<file path="src/rtl/coeff_pkg.sv">
// coeff_pkg: shared sizes and FSM state encoding for the coefficient loader
package coeff_pkg;
  localparam int NUM_COEFF = 11;
  localparam int COEFF_W = 32;
  localparam int IDX_W = 4;
  typedef enum logic [1:0] {IDLE, LOAD, COMMIT} state_e;
endpackage

</file>
<file path="src/rtl/coeff_loader.sv">
// coeff_loader: shadow-buffered coefficient load (load_start, din/din_valid/din_ready in) committed atomically to coeffN_reg, with busy and load_done status
module coeff_loader
  import coeff_pkg::*;
#(
  parameter int NUM_COEFF = coeff_pkg::NUM_COEFF,
  parameter int COEFF_W = coeff_pkg::COEFF_W
) (
  input  logic               clk,
  input  logic               rst,
  input  logic               load_start,
  input  logic               din_valid,
  input  logic [COEFF_W-1:0] din,
  output logic               din_ready,
  output logic [COEFF_W-1:0] coeff0_reg,
  output logic [COEFF_W-1:0] coeff1_reg,
  output logic [COEFF_W-1:0] coeff2_reg,
  output logic [COEFF_W-1:0] coeff3_reg,
  output logic [COEFF_W-1:0] coeff4_reg,
  output logic [COEFF_W-1:0] coeff5_reg,
  output logic [COEFF_W-1:0] coeff6_reg,
  output logic [COEFF_W-1:0] coeff7_reg,
  output logic [COEFF_W-1:0] coeff8_reg,
  output logic [COEFF_W-1:0] coeff9_reg,
  output logic [COEFF_W-1:0] coeff10_reg,
  output logic               busy,
  output logic               load_done
);
  state_e state_q, state_d;
  logic [IDX_W-1:0] idx_q, idx_d;
  logic [COEFF_W-1:0] shadow_q [NUM_COEFF];
  logic [COEFF_W-1:0] active_q [NUM_COEFF];
  logic din_ready_q, load_done_q, accept, last;
  always_comb begin
    accept = state_q == LOAD && din_ready_q && din_valid && !load_start;
    last = idx_q == IDX_W'(NUM_COEFF - 1);
    state_d = state_q == IDLE ? (load_start ? LOAD : IDLE) :
              state_q == LOAD ? (accept && last ? COMMIT : LOAD) : IDLE;
    idx_d = load_start && state_q != COMMIT ? '0 :
            accept && !last ? idx_q + 1'b1 : idx_q;
  end
  always_ff @(posedge clk) begin
    if (rst) begin
      state_q <= IDLE;
      idx_q <= '0;
      din_ready_q <= 1'b0;
      load_done_q <= 1'b0;
      shadow_q <= '{default: '0};
      active_q <= '{default: '0};
    end else begin
      state_q <= state_d;
      idx_q <= idx_d;
      din_ready_q <= state_d == LOAD;
      load_done_q <= state_q == COMMIT;
      if (accept) shadow_q[idx_q] <= din;
      if (state_q == COMMIT) active_q <= shadow_q;
    end
  end
  assign din_ready = din_ready_q;
  assign busy = state_q != IDLE;
  assign load_done = load_done_q;
  assign coeff0_reg = active_q[0];
  assign coeff1_reg = active_q[1];
  assign coeff2_reg = active_q[2];
  assign coeff3_reg = active_q[3];
  assign coeff4_reg = active_q[4];
  assign coeff5_reg = active_q[5];
  assign coeff6_reg = active_q[6];
  assign coeff7_reg = active_q[7];
  assign coeff8_reg = active_q[8];
  assign coeff9_reg = active_q[9];
  assign coeff10_reg = active_q[10];
endmodule

</file>
<file path="config.mk">
export PLATFORM = asap7
export DESIGN_NAME = coeff_loader
export DESIGN_NICKNAME = d
export VERILOG_FILES = /design/src/rtl/coeff_pkg.sv /design/src/rtl/coeff_loader.sv
export SDC_FILE = /design/constraint.sdc
export NUM_CORES = 1
export LEC_CHECK = 0
export BUFFER_PORTS_ARGS = -buffer_cell BUFx2_ASAP7_75t_R
export CAP_MARGIN = 20
export CORE_ASPECT_RATIO = 1.1
export CORE_UTILIZATION = 59
export CORNER = TC
export DETAILED_ROUTE_END_ITERATION = 8
export PLACE_DENSITY_LB_ADDON = 0.25
export SLEW_MARGIN = 0
export SYNTH_ARGS = -nofsm -noshare
export SYNTH_HDL_FRONTEND = slang
export SYNTH_SLANG_ARGS = --single-unit
</file>
<file path="constraint.sdc">
# times in ps, capacitances in fF
create_clock -name clk -period 270 [get_ports clk]
set_input_delay 27 -clock clk [delete_from_list [all_inputs] [get_ports clk]]
set_output_delay 27 -clock clk [all_outputs]
set_load 0.5 [all_outputs]
</file>
==> results.cfg, run 1 <==
[synth]
yosysWarnings = 1
syn_area_um2 = 415
ys_types = 22
yosysSeqAreaShare_pct = 49.9
synth_cells = 3216
ys_ff_latch = 711
syn_avg_cell_area_um2 = 0.129
syn-num-nets = 3252

[layout]
drive_gt1_share_pct = 39.9
syn_to_final_growth_pct = 14.6
fillers = 3427
nNetsFinal = 3570
top_register = shadow_q
utilization_pct = 68.5
antenna_cells = 0
largest_reg_flops = 352

[critical_path]
crit_path_end_kind = register
slowest_stage = DFFHQNx3
path_buf_inv = 3
cp_max_fo = 88
cp.required_ps = 350
critPathTopFamily = flip-flops
critPathLaunchType = register
path_cells = BUFx6f > BUFx12f > NAND2x2 > BUFx16f > OA211x2
path_class = register to register
worst_ep_arrival_time_ps = 374
crit_path_max_incr_delay_ps = 77

[sta]
slew_viol_final = 0
hold_viol_final = 0
rsz0062_at_grt = yes
finalCritPeriodShare_pct = 109
final.setup.worst_slack_ps = -24.2
final-setup-viol-count = 269
tns_ps = -2144
max_freq_mhz = 3400
worstMarginPinSlew_ps = 182
finalCriticalPeriod_ps = 294
skew_ps = 9.75
slew_headroom_pct = 43.3

[clocking]
cts_tree = built
cts_max_level = 2
numCtsBuffers = 37
cts-root-buf = BUFx8
insertion_delay_ps = 95
cts_sinks = 711
cts.reportedPaths.clkPinSlew_ps = 17
clockBufferDepth = 3

[outcome]
violations = negative setup slack
status = complete, but fails checks

[place]
place.gp.congestion = 0.563
portBuffers = 390
hpwlAfterDp_mm = 6.69

[routing]
route.detailed.drc = 0
via_count = 31700
vias_per_cell = 8.29
m4_length_mm = 1.65
drt-m2-wl_mm = 3.52
m3_length_mm = 5.42
ant_nets = 0
totalWireLength_mm = 11.0
drtIter0Drc = 1218
wl_per_cell_um = 2.87
first_pass_iters = 4

[global_routing]
grt_max_degree = 96
grt_pass1_wl_mm = 15.4
grtUsageTotal_pct = 15.0
overflow = 0
grt_pass1_vias = 26900

[die]
core_area_um2 = 695
die-area_um2 = 814
row_count = 102
die_w_um = 27.3
ios = 391
initial_core_util_pct = 59.8
die_h_um = 29.8

[min_path]
hold_path.class = input port to register

[pwr]
power_leakage_nw = 558
finalPower_w = 0.00562
power_density_nw_per_um2 = 11800
ir_worst_vdd_uv = 6370

[run]
cap_violations = 0
[final cells by class]
| cell class | count | area [um2] | area share, % |
|---|---|---|---|
| clock buffer | 58 | 14.9 | 3.13 |
| multi-input combinational | 1485 | 152 | 32.0 |
| timing repair buffer | 617 | 63.0 | 13.2 |
| inverter | 682 | 30.0 | 6.31 |
| sequential | 711 | 207 | 43.6 |
| tap | 256 | 7.46 | 1.57 |
| clock inverter | 10 | 1.11 | 0.233 |
[logic make-up (layout without fill, tap and decap cells)]
kind of cell | count (synthesis) | after routing | share of synthesized area [%]
simple gates | 131 | 134 | 2.96
compound gates | 1350 | 1350 | 33.5
buf+inv | 1023 | 1367 | 13.6
flops | 711 | 711 | 49.9
xor+xnor | 1 | 1 | 0.0386
[routing by layer]
layer	share of wire [%]	GRT usage, %	up-vias
M2	32	34.6	17200
M3	49	30.8	2683
M5	3.4	3.55	2
M4	15	4.20	375
M6	0	0	0
M1	-	-	11400
M7	0	0	-
[cell usage after synthesis]
library cell	n	share of area, %
OR3x1	29	0.61
OA211x2	672	19
XNOR2x2	1	0.039
AOI21x1	32	0.90
AO21x1	613	13
DFFHQNx1	711	50
NAND2x2	10	0.35
OR5x1	3	0.084
OA21x2	33	0.81
BUFx2	281	4.9
BUFx3	47	0.99
INVx1	678	7.1
NAND2x1	37	0.78
BUFx6f	5	0.18
BUFx12f	1	0.063
INVx2	4	0.056
OR4x1	1	0.025
BUFx4f	7	0.20
AND3x1	37	0.78
OR2x2	1	0.021
AND2x2	2	0.042
AND4x1	11	0.27
[through the flow]
stage          setup slack [ps]  cells  cell area, um2  hold slack, ps
2_1_floorplan              13.6   3216             415            47.3
6_report                  -24.2   3819             476            4.00
5_1_grt                   -26.3   3819             476           0.575
3_5_place_dp               1.85   3650             442            73.8
3_3_place_gp               4.84   3650             442            72.4
4_1_cts                   -4.84   3751             463           0.548
[path summary, 6_finish.rpt]
path,startpoint,to,slack (ps),cells past startpoint
max,state_q[0]$_SDFF_PP0_,coeff7_reg[8]$_SDFFE_PP0P_,-24,5
min,din[16],shadow_q[80]$_SDFFE_PP0P_,4,2
min reg2reg,shadow_q[248]$_SDFFE_PP0P_,coeff3_reg[24]$_SDFFE_PP0P_,65,2
max reg2reg,state_q[0]$_SDFF_PP0_,coeff7_reg[8]$_SDFFE_PP0P_,-24,5
[cells in the final DEF, fill, tap and decap left out, types with 37 or more instances in the layout]
cell type / netlist / final
BUFx3: 47 / 52
BUFx16f: 0 / 42
DFFHQNx1: 711 / 710
INVx1: 678 / 676
AND3x1: 37 / 37
AO21x1: 613 / 613
BUFx2: 281 / 422
BUFx6f: 5 / 76
BUFx12f: 1 / 40
OA211x2: 672 / 672
[report_power, final]
part           internal [W]  switching (W)
clock               0.00117        0.00109
combinational     0.0000732       0.000162
sequential          0.00313     0.00000251
total               0.00436        0.00126
[timing repair]
| action | in CTS | in global routing |
|---|---|---|
| hold buffers | 26 | 4 |
| hold endpoints to repair | 153 | 5 |
| cloned | 3 | 33 |
| pin swaps | 17 | 21 |
| setup buffers | 4 | 33 |
| endpoints found under the setup margin | 8 | 579 |
| resized for setup | 45 | 123 |
(Power assumes the default switching activity.)
==> inputs of run 2 (changes only) <==
GPL_ROUTABILITY_DRIVEN = 0   (was default)
GPL_TIMING_DRIVEN = 1   (was default)
PLACE_DENSITY = 0.87   (was default)
PLACE_DENSITY_LB_ADDON = default   (was 0.25)
==> run 2 against run 1 <==
  * The flow still finishes with violations (negative setup slack)
  * Flip-flop and latch count stayed put
  * Global-route usage fell by 0.30 points
  * Critical path type unchanged
  * Die area unchanged
  * Worst setup slack better by 1.3 ps
  * Wire length down 2.2%
  * Fmax up 0.46%
  * Register-to-register slack about the same
==> results.cfg, run 2 (same netlist as run 1, synthesis figures left out) <==
[outcome]
status = complete, but fails checks
violations = negative setup slack

[layout]
syn_to_final_growth_pct = 12.8
drive_gt1_share_pct = 39.0
fin_area_um2 = 468
ff_latch_area_um2 = 207
final_common_cell = DFFHQNx1
fillers = 3189
antenna_cells = 0
multiInputGateArea_um2 = 152
largest_reg_flops = 352
utilization_pct = 67.4
final_cell_mix = DFFHQNx1, INVx1, OA211x2
top_register = shadow_q
nNetsFinal = 3535

[global_routing]
grt_max_degree = 120
grtUsageTotal_pct = 14.7
grt_pass1_wl_mm = 15.1
grt_pass1_vias = 26100
overflow = 0

[sta]
finalCritPeriodShare_pct = 108
final.setup.worst_slack_ps = -22.9
worstMarginPinSlew_ps = 178
tns_ps = -3627
final-setup-viol-count = 472
skew_ps = 9.35
rsz0062_at_grt = yes
hold_viol_final = 0
slew_headroom_pct = 44.3
finalCriticalPeriod_ps = 293
slew_viol_final = 0
max_freq_mhz = 3410

[critical_path]
worst_ep_arrival_time_ps = 369
critPathLaunchType = register
path_class = register to register
cp_max_fo = 78
rr_worst_depth = 4
cp.required_ps = 346
crit_path_end_kind = register

[die]
die_h_um = 29.8
row_count = 102
core_area_um2 = 695
ios = 391
die-area_um2 = 814
die_w_um = 27.3
initial_core_util_pct = 59.8

[routing]
totalWireLength_mm = 10.7
drtIter0Drc = 1249
drt-m2-wl_mm = 3.38
vias_per_cell = 8.28
ant_nets = 0
wl_per_cell_um = 2.84
via_count = 31300
first_pass_iters = 6
m3_length_mm = 5.29
m4_length_mm = 1.69
route.detailed.drc = 0

[clocking]
cts-root-buf = BUFx8
clockBufferDepth = 3
cts.reportedPaths.clkPinSlew_ps = 18
numCtsBuffers = 37
cts_max_level = 2
cts_tree = built
insertion_delay_ps = 95
cts_sinks = 711

[place]
portBuffers = 390
place_area_um2 = 441
hpwlAfterDp_mm = 6.56

[pwr]
power_density_nw_per_um2 = 11700
power_leakage_nw = 542
ir_worst_vdd_uv = 6860
finalPower_w = 0.00548

[min_path]
hold_path.class = input port to register
min_path_cells = 2

[run]
cap_violations = 0
-- run 2: metrics by stage --
step	hold WS (ps)	setup WS (ps)	cells
3_3_place_gp	71.7	-3.58	3642
4_1_cts	0.103	-6.50	3727
3_5_place_dp	73.6	-6.86	3642
5_1_grt	-0.892	-19.6	3778
6_report	6.17	-22.9	3778
2_1_floorplan	47.3	13.6	3216
-- run 2: what timing repair did --
item	4_1_cts	5_1_grt
endpoints found under the hold margin	80	13
setup endpoints to repair	211	605
pin swaps	1	38
setup buffers	2	27
cloned	4	17
hold buffers	17	7
gates resized for setup	38	76
-- run 2: power breakdown --
part | switching, W | leakage [nW] | total [W] | internal (W)
sequential | 0.00000253 | 156 | 0.00313 | 0.00312
combinational | 0.000157 | 364 | 0.000213 | 0.0000556
clock | 0.00109 | 22.0 | 0.00214 | 0.00105
-- run 2: cell type report --
cell class | instances | area share (%)
clock inverter | 14 | 0.358
tap | 256 | 1.59
clock buffer | 48 | 2.82
inverter | 682 | 6.42
multi-input combinational | 1483 | 32.4
timing repair buffer | 584 | 12.1
sequential | 711 | 44.3
-- run 2: worst max-delay path, cell delays in order (launching register included) --
cell	delay [ps]
DFFHQNx3	79
BUFx12f	32
NAND2x2	22
BUFx16f	25
OA211x2	55
-- run 2: worst paths after layout --
kind                            slack [ps]                      from                          end
worst max-delay path                   -23     state_q[0]$_SDFF_PP0_  coeff7_reg[13]$_SDFFE_PP0P_
worst min-delay path                     6                   din[12]    shadow_q[12]$_SDFFE_PP0P_
worst max register to register         -23     state_q[0]$_SDFF_PP0_  coeff7_reg[13]$_SDFFE_PP0P_
worst min register to register          66  shadow_q[5]$_SDFFE_PP0P_  coeff10_reg[5]$_SDFFE_PP0P_
-- run 2: routing by layer --
metal	global-route usage [%]	up-vias	share of wire, %
M1	-	11300	-
M2	35.0	16700	32
M3	29.5	2867	49
M4	3.94	380	16
M5	3.36	7	3.4
M6	0	0	0.047
M7	0	-	0
==> inputs of run 3 (changes only) <==
CAP_MARGIN = 10   (was 20)
MAX_ROUTING_LAYER = M5   (was default)
==> run 3 against run 2 <==
  * The flow still finishes with violations (negative setup slack)
  * Wire length increased by 3.4%
  * Utilization increased by 1.6 points
  * Clock-buffer cell count increased by 14
  * Cell count increased by 1.4%
  * First-iteration DRC count increased by 11%
  * Worst hold slack got worse by 2.0 ps
  * Clock skew increased by 1.6 ps
  * Non-clock buffer count increased by 44
  * Flip-flop and latch count unchanged
  * Global-route usage increased by 4.8 points
  * Via count increased by 1.1%
  * Clock power increased by 10%
==> results.cfg, run 3 (same netlist as run 1, synthesis figures left out) <==
[die]
die-area_um2 = 814
row_count = 102
die_h_um = 29.8
initial_core_util_pct = 59.8
die_w_um = 27.3
core_area_um2 = 695
ios = 391

[global_routing]
grtUsagem3_pct = 30.8
overflow = 0
grtUsageTotal_pct = 19.5
grt_max_degree = 167
grt_pass1_wl_mm = 15.4
grt_use_m2_pct = 35.6
gr-max-usage-layer = M2
grt_pass1_vias = 26500
grtUsagem4_pct = 3.53

[clocking]
cts_sinks = 711
cts_max_level = 2
insertion_delay_ps = 97
cts.reportedPaths.clkPinSlew_ps = 20
numCtsBuffers = 37
clockBufferDepth = 3
cts-root-buf = BUFx8
cts_tree = built

[critical_path]
critPathLaunchType = register
cp_max_fo = 15
critPathTopFamily = buffers and inverters
path_cells = INVx3 > AND4x2 > BUFx6f > BUFx6f > NAND2x2 > BUFx6f > OA211x2
rrSetupSlack_ps = -17
cp.required_ps = 356
cpMostUsedCell = BUFx6f
path_depth = 7
rr_worst_depth = 7
crit_path_max_incr_delay_ps = 81
slowest_stage = DFFHQNx3
crit_path_end_kind = register
path_buf_inv = 4
path_class = register to register
worst_ep_arrival_time_ps = 373

[outcome]
violations = negative setup slack
status = complete, but fails checks

[layout]
nNetsFinal = 3584
syn_to_final_growth_pct = 15.4
largest_reg_flops = 352
final_cell_mix = DFFHQNx1, INVx1, OA211x2
antenna_cells = 0
drive_gt1_share_pct = 40.0
final_common_cell = DFFHQNx1
fin_area_um2 = 479
utilization_pct = 69.0
top_register = shadow_q

[sta]
finalCritPeriodShare_pct = 106
slew_viol_final = 0
final.setup.worst_slack_ps = -16.6
worstMarginPinSlew_ps = 138
skew_ps = 10.9
finalCriticalPeriod_ps = 287
rsz0062_at_grt = yes
slew_headroom_pct = 56.8
tns_ps = -4255
hold_viol_final = 0
max_freq_mhz = 3490
final-setup-viol-count = 527

[routing]
first_pass_iters = 7
vias_per_cell = 8.26
drtIter0Drc = 1387
via_count = 31600
ant_nets = 0
totalWireLength_mm = 11.1
route.detailed.drc = 0
wl_per_cell_um = 2.89

[pwr]
ir_worst_vdd_uv = 7390
finalPower_w = 0.00572
power_leakage_nw = 566
power_density_nw_per_um2 = 11900

[place]
hpwlAfterDp_mm = 6.66
place_area_um2 = 441
dpl_worst_slack_ps = -1.14
portBuffers = 390

[run]
cap_violations = 0

[min_path]
hold_path.class = input port to register
min_path_cells = 2
run 3: changes by cell type in the layout (fill, tap and decap cells not counted), moves of 4 or more:
| cell | previous run | this run |
|---|---|---|
| INVx3 | 10 | 3 |
| BUFx2 | 415 | 430 |
| BUFx12f | 26 | 50 |
| BUFx10 | 5 | 13 |
| BUFx4 | 1 | 5 |
| NAND2x2 | 12 | 17 |
run 3: where the power goes:
| group | switching [W] | internal, W |
|---|---|---|
| Combinational | 0.000162 | 0.0000707 |
| Clock | 0.00109 | 0.00127 |
| Sequential | 0.00000273 | 0.00312 |
| Total | 0.00126 | 0.00446 |
run 3: final timing paths:
path,startpoint,end
worst min register to register,shadow_q[86]$_SDFFE_PP0P_,coeff8_reg[22]$_SDFFE_PP0P_
worst max-delay path,state_q[0]$_SDFF_PP0_,shadow_q[85]$_SDFFE_PP0P_
worst min-delay path,din[16],shadow_q[304]$_SDFFE_PP0P_
worst max register to register,state_q[0]$_SDFF_PP0_,shadow_q[85]$_SDFFE_PP0P_
run 3: through the flow:
| stage | cells | hold slack, ps |
|---|---|---|
| global route | 3832 | 0.573 |
| CTS | 3754 | 0.139 |
| detailed placement | 3642 | 73.2 |
| floorplan | 3216 | 47.3 |
| global placement | 3642 | 71.5 |
| finish | 3832 | 4.21 |
run 3: final cells by class:
class	count	area, um2
Multi-Input combinational cell	1488	153
Fill cell	3099	215
Clock inverter	5	0.773
Inverter	682	30.0
Sequential cell	711	207
Clock buffer	62	16.2
Timing Repair Buffer	628	64.9
Tap cell	256	7.46
run 3: metal layers:
metal | wire length, um | share of wire, % | vias up
M3 | 5530 | 50 | 2772
M5 | 370 | 3.3 | 0
M2 | 3560 | 32 | 17100
M4 | 1620 | 15 | 374
M6 | 0 | 0 | 0
M1 | - | - | 11400
M7 | 0 | 0 | -
run 3: timing repair:
| item | 4_1_cts | 5_1_grt |
|---|---|---|
| gates cloned | 6 | 42 |
| setup buffers | 8 | 36 |
| hold endpoints to repair | 178 | 3 |
| resized for setup | 59 | 121 |
| hold buffers | 31 | 2 |
| setup endpoints to repair | 90 | 649 |
| pin swaps | 32 | 15 |
run 3: worst reg2reg max path, delay by kind of cell, from the launching register on:
family / cells / stage delay, ps
buffers and inverters: 4 / 94
AO/OA/AOI/OAI: 1 / 39
AND/OR/NAND/NOR: 2 / 62
flip-flops: 1 / 81
